==> src/rtl/pc_sel_ctrl_pkg.sv <==
// rtl/pc_sel_ctrl_pkg.sv - shared encodings, counter constants and FSM states for the next-PC select logic
package pc_sel_ctrl_pkg;

  localparam logic [2:0] PCMUX_DEFAULT  = 3'd0;
  localparam logic [2:0] PCMUX_CURR_PC4 = 3'd1;
  localparam logic [2:0] PCMUX_PRED_TGT = 3'd2;
  localparam logic [2:0] PCMUX_BRANCH   = 3'd3;
  localparam logic [2:0] PCMUX_CORR_PC4 = 3'd4;

  localparam logic [1:0] CTR_WNT = 2'b01;
  localparam logic [1:0] CTR_WT  = 2'b10;

  typedef enum logic {
    ST_IDLE  = 1'b0,
    ST_FLUSH = 1'b1
  } fsm_state_t;

  function automatic logic [1:0] ctr_step(input logic [1:0] ctr, input logic taken);
    if (taken) return (ctr == 2'b11) ? ctr : ctr + 2'b01;
    return (ctr == 2'b00) ? ctr : ctr - 2'b01;
  endfunction

endpackage

==> src/rtl/pc_sel_ctrl_if.sv <==
// rtl/pc_sel_ctrl_if.sv - fetch lookup, EX resolve and next-PC control bundle
interface pc_sel_ctrl_if;

  logic        fetch_valid;
  logic [31:0] fetch_pc;
  logic [2:0]  pc_sel;
  logic [31:0] predicted_target;
  logic        pred_taken;
  logic        ex_valid;
  logic [31:0] ex_pc;
  logic        ex_taken;
  logic [31:0] ex_target;
  logic        ex_pred_taken;
  logic [31:0] ex_pred_target;
  logic [31:0] corr_pc4;
  logic        flush;
  logic [15:0] mispredict_cnt;

  modport master (
    output fetch_valid, fetch_pc, ex_valid, ex_pc, ex_taken, ex_target,
           ex_pred_taken, ex_pred_target,
    input  pc_sel, predicted_target, pred_taken, corr_pc4, flush, mispredict_cnt
  );

  modport slave (
    input  fetch_valid, fetch_pc, ex_valid, ex_pc, ex_taken, ex_target,
           ex_pred_taken, ex_pred_target,
    output pc_sel, predicted_target, pred_taken, corr_pc4, flush, mispredict_cnt
  );

endinterface

==> src/rtl/pc_sel_ctrl_btb_table.sv <==
// rtl/pc_sel_ctrl_btb_table.sv - direct-mapped BTB storage with a one-deep update stage and read bypass
module btb_table #(
  parameter int IDX_BITS = 4,
  parameter int TAG_BITS = 8
) (
  input  logic                clk,
  input  logic                rst_n,
  input  logic [IDX_BITS-1:0] rd_idx,
  output logic                rd_valid,
  output logic [TAG_BITS-1:0] rd_tag,
  output logic [1:0]          rd_ctr,
  output logic [31:0]         rd_tgt,
  input  logic                wr_en,
  input  logic [IDX_BITS-1:0] wr_idx,
  input  logic [TAG_BITS-1:0] wr_tag,
  input  logic                wr_taken,
  input  logic [31:0]         wr_target
);
  import pc_sel_ctrl_pkg::*;

  localparam int ENTRIES = 1 << IDX_BITS;

  logic [ENTRIES-1:0]       valid_q;
  logic [ENTRIES-1:0][1:0]  ctr_q;
  logic [TAG_BITS-1:0]      tag_q [ENTRIES];
  logic [31:0]              tgt_q [ENTRIES];

  logic                upd_v_q;
  logic [IDX_BITS-1:0] upd_idx_q;
  logic [TAG_BITS-1:0] upd_tag_q;
  logic                upd_taken_q;
  logic [31:0]         upd_tgt_q;

  logic                upd_hit;
  logic                new_valid;
  logic [TAG_BITS-1:0] new_tag;
  logic [1:0]          new_ctr;
  logic [31:0]         new_tgt;
  logic                bypass;

  always_ff @(posedge clk or negedge rst_n) begin
    if (!rst_n) begin
      upd_v_q     <= 1'b0;
      upd_idx_q   <= '0;
      upd_tag_q   <= '0;
      upd_taken_q <= 1'b0;
      upd_tgt_q   <= '0;
    end else begin
      upd_v_q <= wr_en;
      if (wr_en) begin
        upd_idx_q   <= wr_idx;
        upd_tag_q   <= wr_tag;
        upd_taken_q <= wr_taken;
        upd_tgt_q   <= wr_target;
      end
    end
  end

  // Entry as it will look once the pending update lands; feeds both the write and the bypass.
  always_comb begin
    upd_hit   = valid_q[upd_idx_q] && (tag_q[upd_idx_q] == upd_tag_q);
    new_valid = valid_q[upd_idx_q];
    new_tag   = tag_q[upd_idx_q];
    new_ctr   = ctr_q[upd_idx_q];
    new_tgt   = tgt_q[upd_idx_q];
    if (upd_hit) begin
      new_ctr = ctr_step(ctr_q[upd_idx_q], upd_taken_q);
      if (upd_taken_q) new_tgt = upd_tgt_q;
    end else if (upd_taken_q) begin
      new_valid = 1'b1;
      new_tag   = upd_tag_q;
      new_tgt   = upd_tgt_q;
      new_ctr   = CTR_WT;
    end
  end

  always_ff @(posedge clk or negedge rst_n) begin
    if (!rst_n) begin
      valid_q <= '0;
      ctr_q   <= {ENTRIES{CTR_WNT}};
    end else if (upd_v_q) begin
      valid_q[upd_idx_q] <= new_valid;
      ctr_q[upd_idx_q]   <= new_ctr;
    end
  end

  always_ff @(posedge clk) begin
    if (upd_v_q) begin
      tag_q[upd_idx_q] <= new_tag;
      tgt_q[upd_idx_q] <= new_tgt;
    end
  end

  assign bypass   = upd_v_q && (upd_idx_q == rd_idx);
  assign rd_valid = bypass ? new_valid : valid_q[rd_idx];
  assign rd_tag   = bypass ? new_tag   : tag_q[rd_idx];
  assign rd_ctr   = bypass ? new_ctr   : ctr_q[rd_idx];
  assign rd_tgt   = bypass ? new_tgt   : tgt_q[rd_idx];

endmodule

==> src/rtl/pc_sel_ctrl.sv <==
// rtl/pc_sel_ctrl.sv - BTB lookup, mispredict resolve, next-PC select priority and front-end flush FSM
module pc_sel_ctrl #(
  parameter int IDX_BITS  = 4,
  parameter int TAG_BITS  = 8,
  parameter int FLUSH_CYC = 2
) (
  input logic          clk,
  input logic          rst_n,
  pc_sel_ctrl_if.slave bus
);
  import pc_sel_ctrl_pkg::*;

  localparam logic [1:0] FLUSH_LOAD = 2'(FLUSH_CYC);

  logic [IDX_BITS-1:0] f_idx;
  logic [IDX_BITS-1:0] ex_idx;
  logic [TAG_BITS-1:0] f_tag;
  logic [TAG_BITS-1:0] ex_tag;

  logic                rd_valid;
  logic [TAG_BITS-1:0] rd_tag;
  logic [1:0]          rd_ctr;
  logic [31:0]         rd_tgt;

  logic        hit;
  logic        lk_taken;
  logic [31:0] lk_tgt;
  logic        mis_nt;
  logic        mis_t;
  logic        mis_any;
  logic [31:0] ex_pc4;

  fsm_state_t  state_q, state_d;
  logic [1:0]  cnt_q, cnt_d;
  logic [31:0] corr_q;
  logic [15:0] mis_cnt_q;

  logic [2:0]  pc_sel;
  logic        pred_taken;
  logic [31:0] corr_pc4;
  logic        flush;

  // Low two PC bits are dropped by the shift; bits above the tag are ignored.
  assign f_idx  = IDX_BITS'(bus.fetch_pc >> 2);
  assign f_tag  = TAG_BITS'(bus.fetch_pc >> (IDX_BITS + 2));
  assign ex_idx = IDX_BITS'(bus.ex_pc >> 2);
  assign ex_tag = TAG_BITS'(bus.ex_pc >> (IDX_BITS + 2));
  assign ex_pc4 = bus.ex_pc + 32'd4;

  btb_table #(
    .IDX_BITS (IDX_BITS),
    .TAG_BITS (TAG_BITS)
  ) u_btb (
    .clk       (clk),
    .rst_n     (rst_n),
    .rd_idx    (f_idx),
    .rd_valid  (rd_valid),
    .rd_tag    (rd_tag),
    .rd_ctr    (rd_ctr),
    .rd_tgt    (rd_tgt),
    .wr_en     (bus.ex_valid),
    .wr_idx    (ex_idx),
    .wr_tag    (ex_tag),
    .wr_taken  (bus.ex_taken),
    .wr_target (bus.ex_target)
  );

  assign hit      = rd_valid && (rd_tag == f_tag);
  assign lk_taken = hit && rd_ctr[1];
  assign lk_tgt   = hit ? rd_tgt : 32'd0;

  assign mis_nt  = bus.ex_valid && bus.ex_taken &&
                   (!bus.ex_pred_taken || (bus.ex_pred_target != bus.ex_target));
  assign mis_t   = bus.ex_valid && !bus.ex_taken && bus.ex_pred_taken;
  assign mis_any = mis_nt || mis_t;
  assign flush   = (state_q == ST_FLUSH);

  always_ff @(posedge clk or negedge rst_n) begin
    if (!rst_n) begin
      state_q <= ST_IDLE;
      cnt_q   <= 2'd0;
    end else begin
      state_q <= state_d;
      cnt_q   <= cnt_d;
    end
  end

  // A mispredict in any state (re)loads the flush window.
  always_comb begin
    state_d = state_q;
    cnt_d   = cnt_q;
    if (mis_any) begin
      state_d = ST_FLUSH;
      cnt_d   = FLUSH_LOAD;
    end else if (state_q == ST_FLUSH) begin
      if (cnt_q <= 2'd1) begin
        state_d = ST_IDLE;
        cnt_d   = 2'd0;
      end else begin
        cnt_d = cnt_q - 2'd1;
      end
    end
  end

  always_comb begin
    pc_sel     = PCMUX_CURR_PC4;
    pred_taken = lk_taken && !flush;
    corr_pc4   = corr_q;
    if (mis_nt) begin
      pc_sel = PCMUX_BRANCH;
    end else if (mis_t) begin
      pc_sel   = PCMUX_CORR_PC4;
      corr_pc4 = ex_pc4;
    end else if (flush) begin
      pc_sel = PCMUX_CURR_PC4;
    end else if (bus.fetch_valid && lk_taken) begin
      pc_sel = PCMUX_PRED_TGT;
    end
  end

  always_ff @(posedge clk or negedge rst_n) begin
    if (!rst_n) begin
      corr_q    <= 32'd0;
      mis_cnt_q <= 16'd0;
    end else begin
      if (bus.ex_valid) corr_q <= ex_pc4;
      if (mis_any && (mis_cnt_q != 16'hFFFF)) mis_cnt_q <= mis_cnt_q + 16'd1;
    end
  end

  assign bus.pc_sel           = pc_sel;
  assign bus.predicted_target = lk_tgt;
  assign bus.pred_taken       = pred_taken;
  assign bus.corr_pc4         = corr_pc4;
  assign bus.flush            = flush;
  assign bus.mispredict_cnt   = mis_cnt_q;

endmodule

==> src/flat_wrapper.sv <==
// flat-port wrapper written by rule: the top's interface ports become plain ports
module pc_sel_ctrl_flat import pc_sel_ctrl_pkg::*;
#(
  parameter int IDX_BITS  = 4,
  parameter int TAG_BITS  = 8,
  parameter int FLUSH_CYC = 2
)
  (clk, rst_n, bus_fetch_valid, bus_fetch_pc, bus_ex_valid, bus_ex_pc, bus_ex_taken, bus_ex_target, bus_ex_pred_taken, bus_ex_pred_target, bus_pc_sel, bus_predicted_target, bus_pred_taken, bus_corr_pc4, bus_flush, bus_mispredict_cnt);
  pc_sel_ctrl_if bus_i ();
  input logic clk;
  input logic rst_n;
  input wire logic [$bits(bus_i.fetch_valid)-1:0] bus_fetch_valid;
  input wire logic [$bits(bus_i.fetch_pc)-1:0] bus_fetch_pc;
  input wire logic [$bits(bus_i.ex_valid)-1:0] bus_ex_valid;
  input wire logic [$bits(bus_i.ex_pc)-1:0] bus_ex_pc;
  input wire logic [$bits(bus_i.ex_taken)-1:0] bus_ex_taken;
  input wire logic [$bits(bus_i.ex_target)-1:0] bus_ex_target;
  input wire logic [$bits(bus_i.ex_pred_taken)-1:0] bus_ex_pred_taken;
  input wire logic [$bits(bus_i.ex_pred_target)-1:0] bus_ex_pred_target;
  output wire logic [$bits(bus_i.pc_sel)-1:0] bus_pc_sel;
  output wire logic [$bits(bus_i.predicted_target)-1:0] bus_predicted_target;
  output wire logic [$bits(bus_i.pred_taken)-1:0] bus_pred_taken;
  output wire logic [$bits(bus_i.corr_pc4)-1:0] bus_corr_pc4;
  output wire logic [$bits(bus_i.flush)-1:0] bus_flush;
  output wire logic [$bits(bus_i.mispredict_cnt)-1:0] bus_mispredict_cnt;
  assign bus_i.fetch_valid = bus_fetch_valid;
  assign bus_i.fetch_pc = bus_fetch_pc;
  assign bus_i.ex_valid = bus_ex_valid;
  assign bus_i.ex_pc = bus_ex_pc;
  assign bus_i.ex_taken = bus_ex_taken;
  assign bus_i.ex_target = bus_ex_target;
  assign bus_i.ex_pred_taken = bus_ex_pred_taken;
  assign bus_i.ex_pred_target = bus_ex_pred_target;
  assign bus_pc_sel = bus_i.pc_sel;
  assign bus_predicted_target = bus_i.predicted_target;
  assign bus_pred_taken = bus_i.pred_taken;
  assign bus_corr_pc4 = bus_i.corr_pc4;
  assign bus_flush = bus_i.flush;
  assign bus_mispredict_cnt = bus_i.mispredict_cnt;
  pc_sel_ctrl #(.IDX_BITS(IDX_BITS), .TAG_BITS(TAG_BITS), .FLUSH_CYC(FLUSH_CYC)) u_core (.clk(clk), .rst_n(rst_n), .bus(bus_i));
endmodule
==> config.mk <==
export PLATFORM = asap7
export DESIGN_NAME = pc_sel_ctrl_flat
export DESIGN_NICKNAME = d
export VERILOG_FILES = /design/src/rtl/pc_sel_ctrl_pkg.sv /design/src/rtl/pc_sel_ctrl_if.sv /design/src/rtl/pc_sel_ctrl_btb_table.sv /design/src/rtl/pc_sel_ctrl.sv /design/src/flat_wrapper.sv
export SDC_FILE = /design/constraint.sdc
export NUM_CORES = 1
export LEC_CHECK = 0
export BUFFER_PORTS_ARGS = -buffer_cell BUFx2_ASAP7_75t_R
export CORE_ASPECT_RATIO = 1.1
export CORE_MARGIN = 1
export CORE_UTILIZATION = 50
export CORNER = BC
export DETAILED_ROUTE_END_ITERATION = 12
export PLACE_DENSITY = 0.7
export SYNTH_ARGS = -nofsm -noshare
export SYNTH_HDL_FRONTEND = slang
export SYNTH_SLANG_ARGS = --single-unit
export TNS_END_PERCENT = 30
==> constraint.sdc <==
# times in ps, capacitances in fF
create_clock -name clk -period 360 [get_ports clk]
set_clock_uncertainty 15 [all_clocks]
set_input_delay 0 -clock clk [delete_from_list [all_inputs] [get_ports clk]]
set_output_delay 0 -clock clk [all_outputs]
set_load 5 [all_outputs]
==> impl_results.md, run 1 <==
* Status: finished with violations
* Failing checks: negative setup slack
* Total congestion overflow at 0
* Max-cap violations at 0
* Synth Cell Area at between 600 and 700 um^2
* Hold Fails Final Rpt at 0
* 1st-pass router iterations at 4
* Hold Path Origin: bus_ex_target[14]
* R2r worst-path depth at 11
* H-tree Lvls at 2
* R2R setup slack at -17 ps
* Highest clock rate at 2.22 GHz
* Setup CP Type: reg -> out
* Leak at around 0.50 uW
* Vias in the first global route at 50.4k
* Clock Latency Late Sink at around 82 ps
* Post-synthesis xor/xnor area fraction at 0.0164
* CTS Sinks at 785
* Synth cell types at 50
* Area Overhead vs Synth at 12.9%
* Post-placement cell count at between 6k and 7k
* Layout cell share with drive strength beyond 1 at 0.414
* Reg2reg end: u_core.u_btb.tgt_q[13][21]
* Vias at 57.8k
* Final worst slack at -91.1 ps
* # fillers at approximately 7k
* Largest net degree at the start of global routing at 134
* CTS Buffer Depth at 3
* Ant diodes at 0
* Post-synthesis simple-gate area fraction at 0.262
* Worst setup SP type: flip-flop
* Port Buffers at 198
* Synth area leader: DFFHQNx1
* CTS tree: done
* Worst Hold Class: in -> reg
* Top post-synthesis cells by area: DFFHQNx1 (27%), OA211x2 (12%), NAND2x1 (9.1%)
* Hold slack at 7.55 ps
* DP Area at roughly 700 um^2
* CTS root buffer: BUFx8
* Critical Path Sink Type: output port
* WL final at roughly 21000 um
* First-pass GRT wire length at around 30000 um
* Most common cell after layout, fill and taps aside: BUFx2
* Number of setup violations in the final report at around 100
* Largest family of logic cells by synthesized area: compound AO/OA/AOI/OAI gates
* Fin crit period at between 400 and 500 ps
* Required @ worst endpoint at between 300 and 400 ps
* Vias/cell at 8.41
* GRT Overall Usage at 0.162
* Finished Layout Cells at around 6.9k
* Hold Path Cell Cnt at 9
* Worst-Margin Slew at between 200 and 300 ps
* Commonest cells after routing, fill and taps aside: BUFx2 (724), AO21x1 (711), NAND2x1 (708)
* VDD IR max at 6.93 mV
* RR Startpoint: u_core.u_btb.upd_idx_q[1]
* Total chip power at 15100 uW
* Yosys reg bits at about 800
* RD Place Congestion at around 0.62
* PD cells at ~19000 mW/mm^2
* Full die area at roughly 0.0015 mm^2
* Final-report max-slew violation count at 0
* Post-DP HPWL at 13300 um
* Share of the yosys chip area belonging to registers at 0.351
* Nets@finish at between 6k and 7k
* RSZ-0062 raised after global routing: yes
* IO Count at around 220
* Fraction of the mapped netlist area in adder cells at 0.000191
* Worst Path Max Fanout at 80
* Core region area at between 0.001 and 0.0015 mm^2
* Synth top area share at 0.271
* Die X-Extent at roughly 37 um
* Routed WL per cell at 3.11 um
* Post-synthesis compound-gate area fraction at 0.279
* Clk slew on worst S/H paths at roughly 15 ps
* Synth Instances at ~5.7k
* Crit path arrival time at ~440 ps
* Hold Path Sink: u_core.u_btb.upd_tgt_q[14]
* Setup TNS at -3497 ps
* Initial DRC count at around 1.5k
* Tcrit/Tclk final at 1.25
* Syn Area/Cell at ~0.12 um^2
* Cell Rows at ~140
* Syn. warnings at 1
* Final instance area at between 700 and 800 um^2
* Num CTS Buffers at between 40 and 50
* Initial core utilization at 0.504
* Worst slew margin at 0.116
* Die height at roughly 41 um
* ANT nets after route at 0
* Residual DRC count at 0
cells in the mapped netlist, drive strengths merged:
master	number
AOI22	14
NAND3	4
AND2	543
OA31	5
OR5	5
AO22	2
OA21	195
AO222	1
AOI211	8
OR2	22
XNOR2	55
NOR2	272
AOI21	81
AND5	9
XOR2	15
AND3	89
OR3	282
INV	544
OR4	26
DFFASRHQN	145
NOR3	13
AO31	4
AO221	2
AO33	1
TIEHI	1
OAI21	84
MAJ	1
AO21	711
BUF	511
AO32	3
OA22	7
OAI22	4
OA211	679
NAND2	715
AO211	5
OA222	1
DFFHQN	640
AOI221	1
OA33	8
AND4	40
critical path, stage by stage (launching register included):
cell and delay, ps:
DFFASRHQNx1 43, BUFx6f 23, BUFx12f 22, BUFx16f 21
BUFx4f 42, OA211x2 24, OR3x1 21, AND3x1 13
OR4x1 24, OA21x2 18, OA211x2 26, BUFx6f 15
metal layers:
metal,global-route usage,routed length (um),up-vias
M1,-,-,20700
M2,0.372,6970,31600
M3,0.331,10200,5059
M4,0.0534,3530,467
M5,0.0346,660,10
M6,0,6,0
M7,0,0,-
layout make-up:
cell class                 count  area [um^2]  share of cell area
tap                          358         10.4              0.0135
timing repair buffer        1055         91.4               0.118
inverter                     544         23.9              0.0308
tie                          145         6.34             0.00817
sequential                   785          242               0.311
multi-input combinational   3908          384               0.495
clock buffer                  62         16.6              0.0214
clock inverter                14         1.74             0.00224
power by group:
group	total, uW	internal (uW)	switching, uW
sequential	6440	5370	1060
combinational	6080	3450	2620
clock	2560	1310	1250
total	15100	10100	4930
how the worst max path moves through the flow:
stage          depth (start not counted)                      start                          to  slack, ps
2_1_floorplan                         12  u_core.u_btb.upd_idx_q[0]       u_core.u_btb.ctr_q[2]         24
3_3_place_gp                          12  u_core.u_btb.upd_idx_q[1]  u_core.u_btb.tgt_q[13][25]        0.4
3_5_place_dp                          13  u_core.u_btb.upd_idx_q[1]    bus_predicted_target[16]         -2
4_1_cts                               13  u_core.u_btb.upd_idx_q[1]    bus_predicted_target[16]        -82
5_1_grt                               11  u_core.u_btb.upd_idx_q[1]    bus_predicted_target[21]       -104
6_report                              11  u_core.u_btb.upd_idx_q[1]    bus_predicted_target[21]        -91
metrics by stage:
stage,worst slack (ps),util
finish,-91.1,0.569
global route,-104,0.569
CTS,-82.2,0.566
detailed placement,-2.34,0.521
global placement,0.372,0.521
floorplan,23.5,-
sequential cells by signal (all words and copies together), names as in the netlist:
signal	count
u_core.bus.flush	1
u_core.bus.mispredict_cnt	16
u_core.cnt_q	2
u_core.corr_q	32
u_core.u_btb.ctr_q	32
u_core.u_btb.tag_q	128
u_core.u_btb.tgt_q	512
u_core.u_btb.upd_idx_q	4
u_core.u_btb.upd_tag_q	8
u_core.u_btb.upd_taken_q	1
u_core.u_btb.upd_tgt_q	32
u_core.u_btb.upd_v_q	1
u_core.u_btb.valid_q	16
cell families after synthesis:
family,after synthesis
xor gates and xnor gates,70
DFF,785
and+or+nand+nor,2020
other,1
AOI/OAI and AO/OA,1816
adders and majority gates,1
buffers and inverters,1055
timing repair:
| action | 4_1_cts | 5_1_grt |
|---|---|---|
| setup buffers | 1 | 16 |
| cloned | 0 | 7 |
| endpoints found under the setup margin | 67 | 233 |
| resized for setup | 86 | 52 |
| hold buffers | 561 | 0 |
| pin swaps | 13 | 10 |
| hold endpoints to repair | 233 | 0 |
Power figures use the tool's default switching activity.
==> run 2: changes to the inputs <==
--- a/config.mk
+++ b/config.mk
@@ -11,6 +11,7 @@
 export CORE_UTILIZATION = 50
 export CORNER = BC
 export DETAILED_ROUTE_END_ITERATION = 12
+export MAX_ROUTING_LAYER = M5
 export PLACE_DENSITY = 0.7
 export SYNTH_ARGS = -nofsm -noshare
 export SYNTH_HDL_FRONTEND = slang
==> run 2 against run 1 <==
Compared with the run above: the run still ends with negative setup slack unresolved; sequential power hardly changed; largest power group unchanged; sequential share of layout area barely moved; worst setup slack lost 5.0 ps; combinational power about the same; final cell count up 0.20%; clock power up 3%; flip-flop and latch count is the same; final area about the same; count of clock-buffer cells in the layout is 10 higher.
==> impl_results.md, run 2 (same netlist as run 1, synthesis figures left out) <==
* Residual DRC count at 0
* Layout cell share with drive strength beyond 1 at 0.415
* Final-report max-slew violation count at 0
* RSZ-0062 raised after global routing: yes
* H-tree Lvls at 2
* First-pass GRT wire length at around 30000 um
* Nets@finish at around 6.6k
* CTS tree: done
* Clock Latency Late Sink at slightly above 80 ps
* Area Overhead vs Synth at 12.8%
* Final worst slack at -96.1 ps
* RD Place Congestion at roughly 0.68
* CTS Buffer Depth at 3
* Highest clock rate at between 2 and 2.5 GHz
* Ant diodes at 0
* 1st-pass router iterations at 4
* Clk slew on worst S/H paths at about 15 ps
* Hold Fails Final Rpt at 0
* Port Buffers at between 150 and 200
* VDD IR max at ~6.7 mV
* Most common cell after layout, fill and taps aside: BUFx2
* Tcrit/Tclk final at 1.27
* Number of setup violations in the final report at 130
* Leak at 0.499 uW
* GRT Overall Usage at 0.209
* Worst slew margin at 0.181
* Initial core utilization at 0.504
* Routed WL per cell at slightly above 3 um
* Full die area at around 0.0015 mm^2
* Failing checks: negative setup slack
* Most flops, register: u_core.u_btb.tgt_q
* Setup TNS at -3788 ps
* Hold Path Origin: bus_ex_target[29]
* # fillers at about 7.0k
* Total congestion overflow at 0
* R2R setup slack at -19 ps
* Fin crit period at approximately 460 ps
* ANT nets after route at 0
* Hold Path Sink: u_core.u_btb.upd_tgt_q[29]
* Commonest cells after routing, fill and taps aside: BUFx2 (735), AO21x1 (711), NAND2x1 (710)
* RR Startpoint: u_core.u_btb.upd_idx_q[1]
* Worst Path Max Fanout at 44
* Die height at 40.9 um
* Worst setup SP type: flip-flop
* Largest regs: u_core.u_btb.tgt_q x512, u_core.u_btb.tag_q x128
* Largest net degree at the start of global routing at between 90 and 100
* Int Power at between 10000 and 15000 uW
* R2r worst-path depth at 13
* Hold Path Cell Cnt at 9
* Num CTS Buffers at 44
* Worst Hold Class: in -> reg
* Core region area at between 0.001 and 0.0015 mm^2
* Status: finished with violations
* Initial DRC count at between 1.5k and 2k
* Vias/cell at 8.37
* WL final at about 21000 um
* Largest register FFs at between 500 and 600
* Total chip power at approximately 15000 uW
* Reg2reg end: u_core.u_btb.tgt_q[5][14]
* Worst-Margin Slew at between 200 and 300 ps
* Clk pwr share at 0.174
* Sw Share at 0.326
* Post-DP HPWL at 13300 um
* Vias in the first global route at just under 50k
* Crit path arrival time at roughly 440 ps
* Max-cap violations at 0
* Part of the power in registers at 0.426
* Setup CP Type: reg -> out
* CTS root buffer: BUFx8
* Sw power at a little under 5000 uW
* PD cells at about 20000 mW/mm^2
* Die X-Extent at ~37 um
* CTS Sinks at just under 800
* IO Count at roughly 220
* Required @ worst endpoint at 345 ps
* Critical Path Sink Type: output port
* Logic pwr share at 0.400
* Cell Rows at about 140
* Vias at about 58k
run 2: cell types whose count changed in the layout (fill, tap and decap cells not counted), moves of 3 or more:
cell,change
BUFx6f,-13
CKINVDCx5p33,+3
BUFx12f,-5
BUFx4f,-3
NAND2x2,-3
INVx4,-3
BUFx2,+11
BUFx3,+29
run 2: worst max path at each step:
stage                                         start                       end  slack (ps)
after floorplan           u_core.u_btb.upd_idx_q[0]     u_core.u_btb.ctr_q[2]          24
after global placement    u_core.u_btb.upd_idx_q[1]  bus_predicted_target[19]           3
after detailed placement  u_core.u_btb.upd_idx_q[1]  bus_predicted_target[14]         0.5
after CTS                 u_core.u_btb.upd_idx_q[1]   bus_predicted_target[9]         -83
after global routing      u_core.u_btb.upd_idx_q[1]   bus_predicted_target[9]         -97
final                     u_core.u_btb.upd_idx_q[1]  bus_predicted_target[11]         -96
run 2: repair_timing:
item | CTS | global route
pin swaps | 1 | 16
gates resized for setup | 9 | 59
setup endpoints to repair | 35 | 221
hold buffers | 567 | 0
cloned | 1 | 4
endpoints found under the hold margin | 237 | 0
setup buffers | 1 | 18
run 2: layer usage:
metal  track usage  vias to the layer above  routed length (um)
M1               -                    20700                   -
M2           0.373                    31600                7090
M3           0.331                     4841               10300
M4          0.0493                      421                3310
M5          0.0257                        0                 525
M6               -                        0                   0
M7               -                        -                   0
run 2: worst max-delay path, stage by stage (launching register included):
cell,delay (ps)
DFFASRHQNx1,47
BUFx3,24
BUFx10,25
BUFx6f,30
NAND2x1,25
OA211x2,23
INVx1,5
OA211x2,25
OR3x1,23
AND4x1,15
AOI21x1,13
BUFx6f,20
OA211x2,19
BUFx3,17
run 2: area by class of cell:
class	count	area (um^2)	share of cell area
multi-input combinational	3907	384	0.495
timing repair buffer	1066	89.8	0.116
inverter	544	23.9	0.0309
clock inverter	8	1.91	0.00246
tap	358	10.4	0.0135
clock buffer	72	17.8	0.0229
tie	145	6.34	0.00818
sequential	785	242	0.312
run 2: power by group through the flow:
stage	Clock [uW]	Sequential [uW]	Combinational, uW
5_1_grt	2710	6500	6260
4_1_cts	2620	6430	5940
3_5_place_dp	0	6520	5770
6_report	2630	6440	6050
2_1_floorplan	0	6400	5110
3_3_place_gp	0	6530	5720
run 2: per-stage QoR:
stage / worst slack [ps] / hold slack, ps / instance area, um^2 / cells / util
4_1_cts: -83.5 / 0.473 / 772 / 6863 / 0.566
3_3_place_gp: 3.32 / 0.0713 / 710 / 6214 / 0.521
2_1_floorplan: 23.5 / -40.8 / 694 / 5892 / -
3_5_place_dp: 0.464 / 0.568 / 710 / 6214 / 0.521
5_1_grt: -96.8 / 5.24 / 775 / 6885 / 0.569
6_report: -96.1 / 7.69 / 775 / 6885 / 0.569
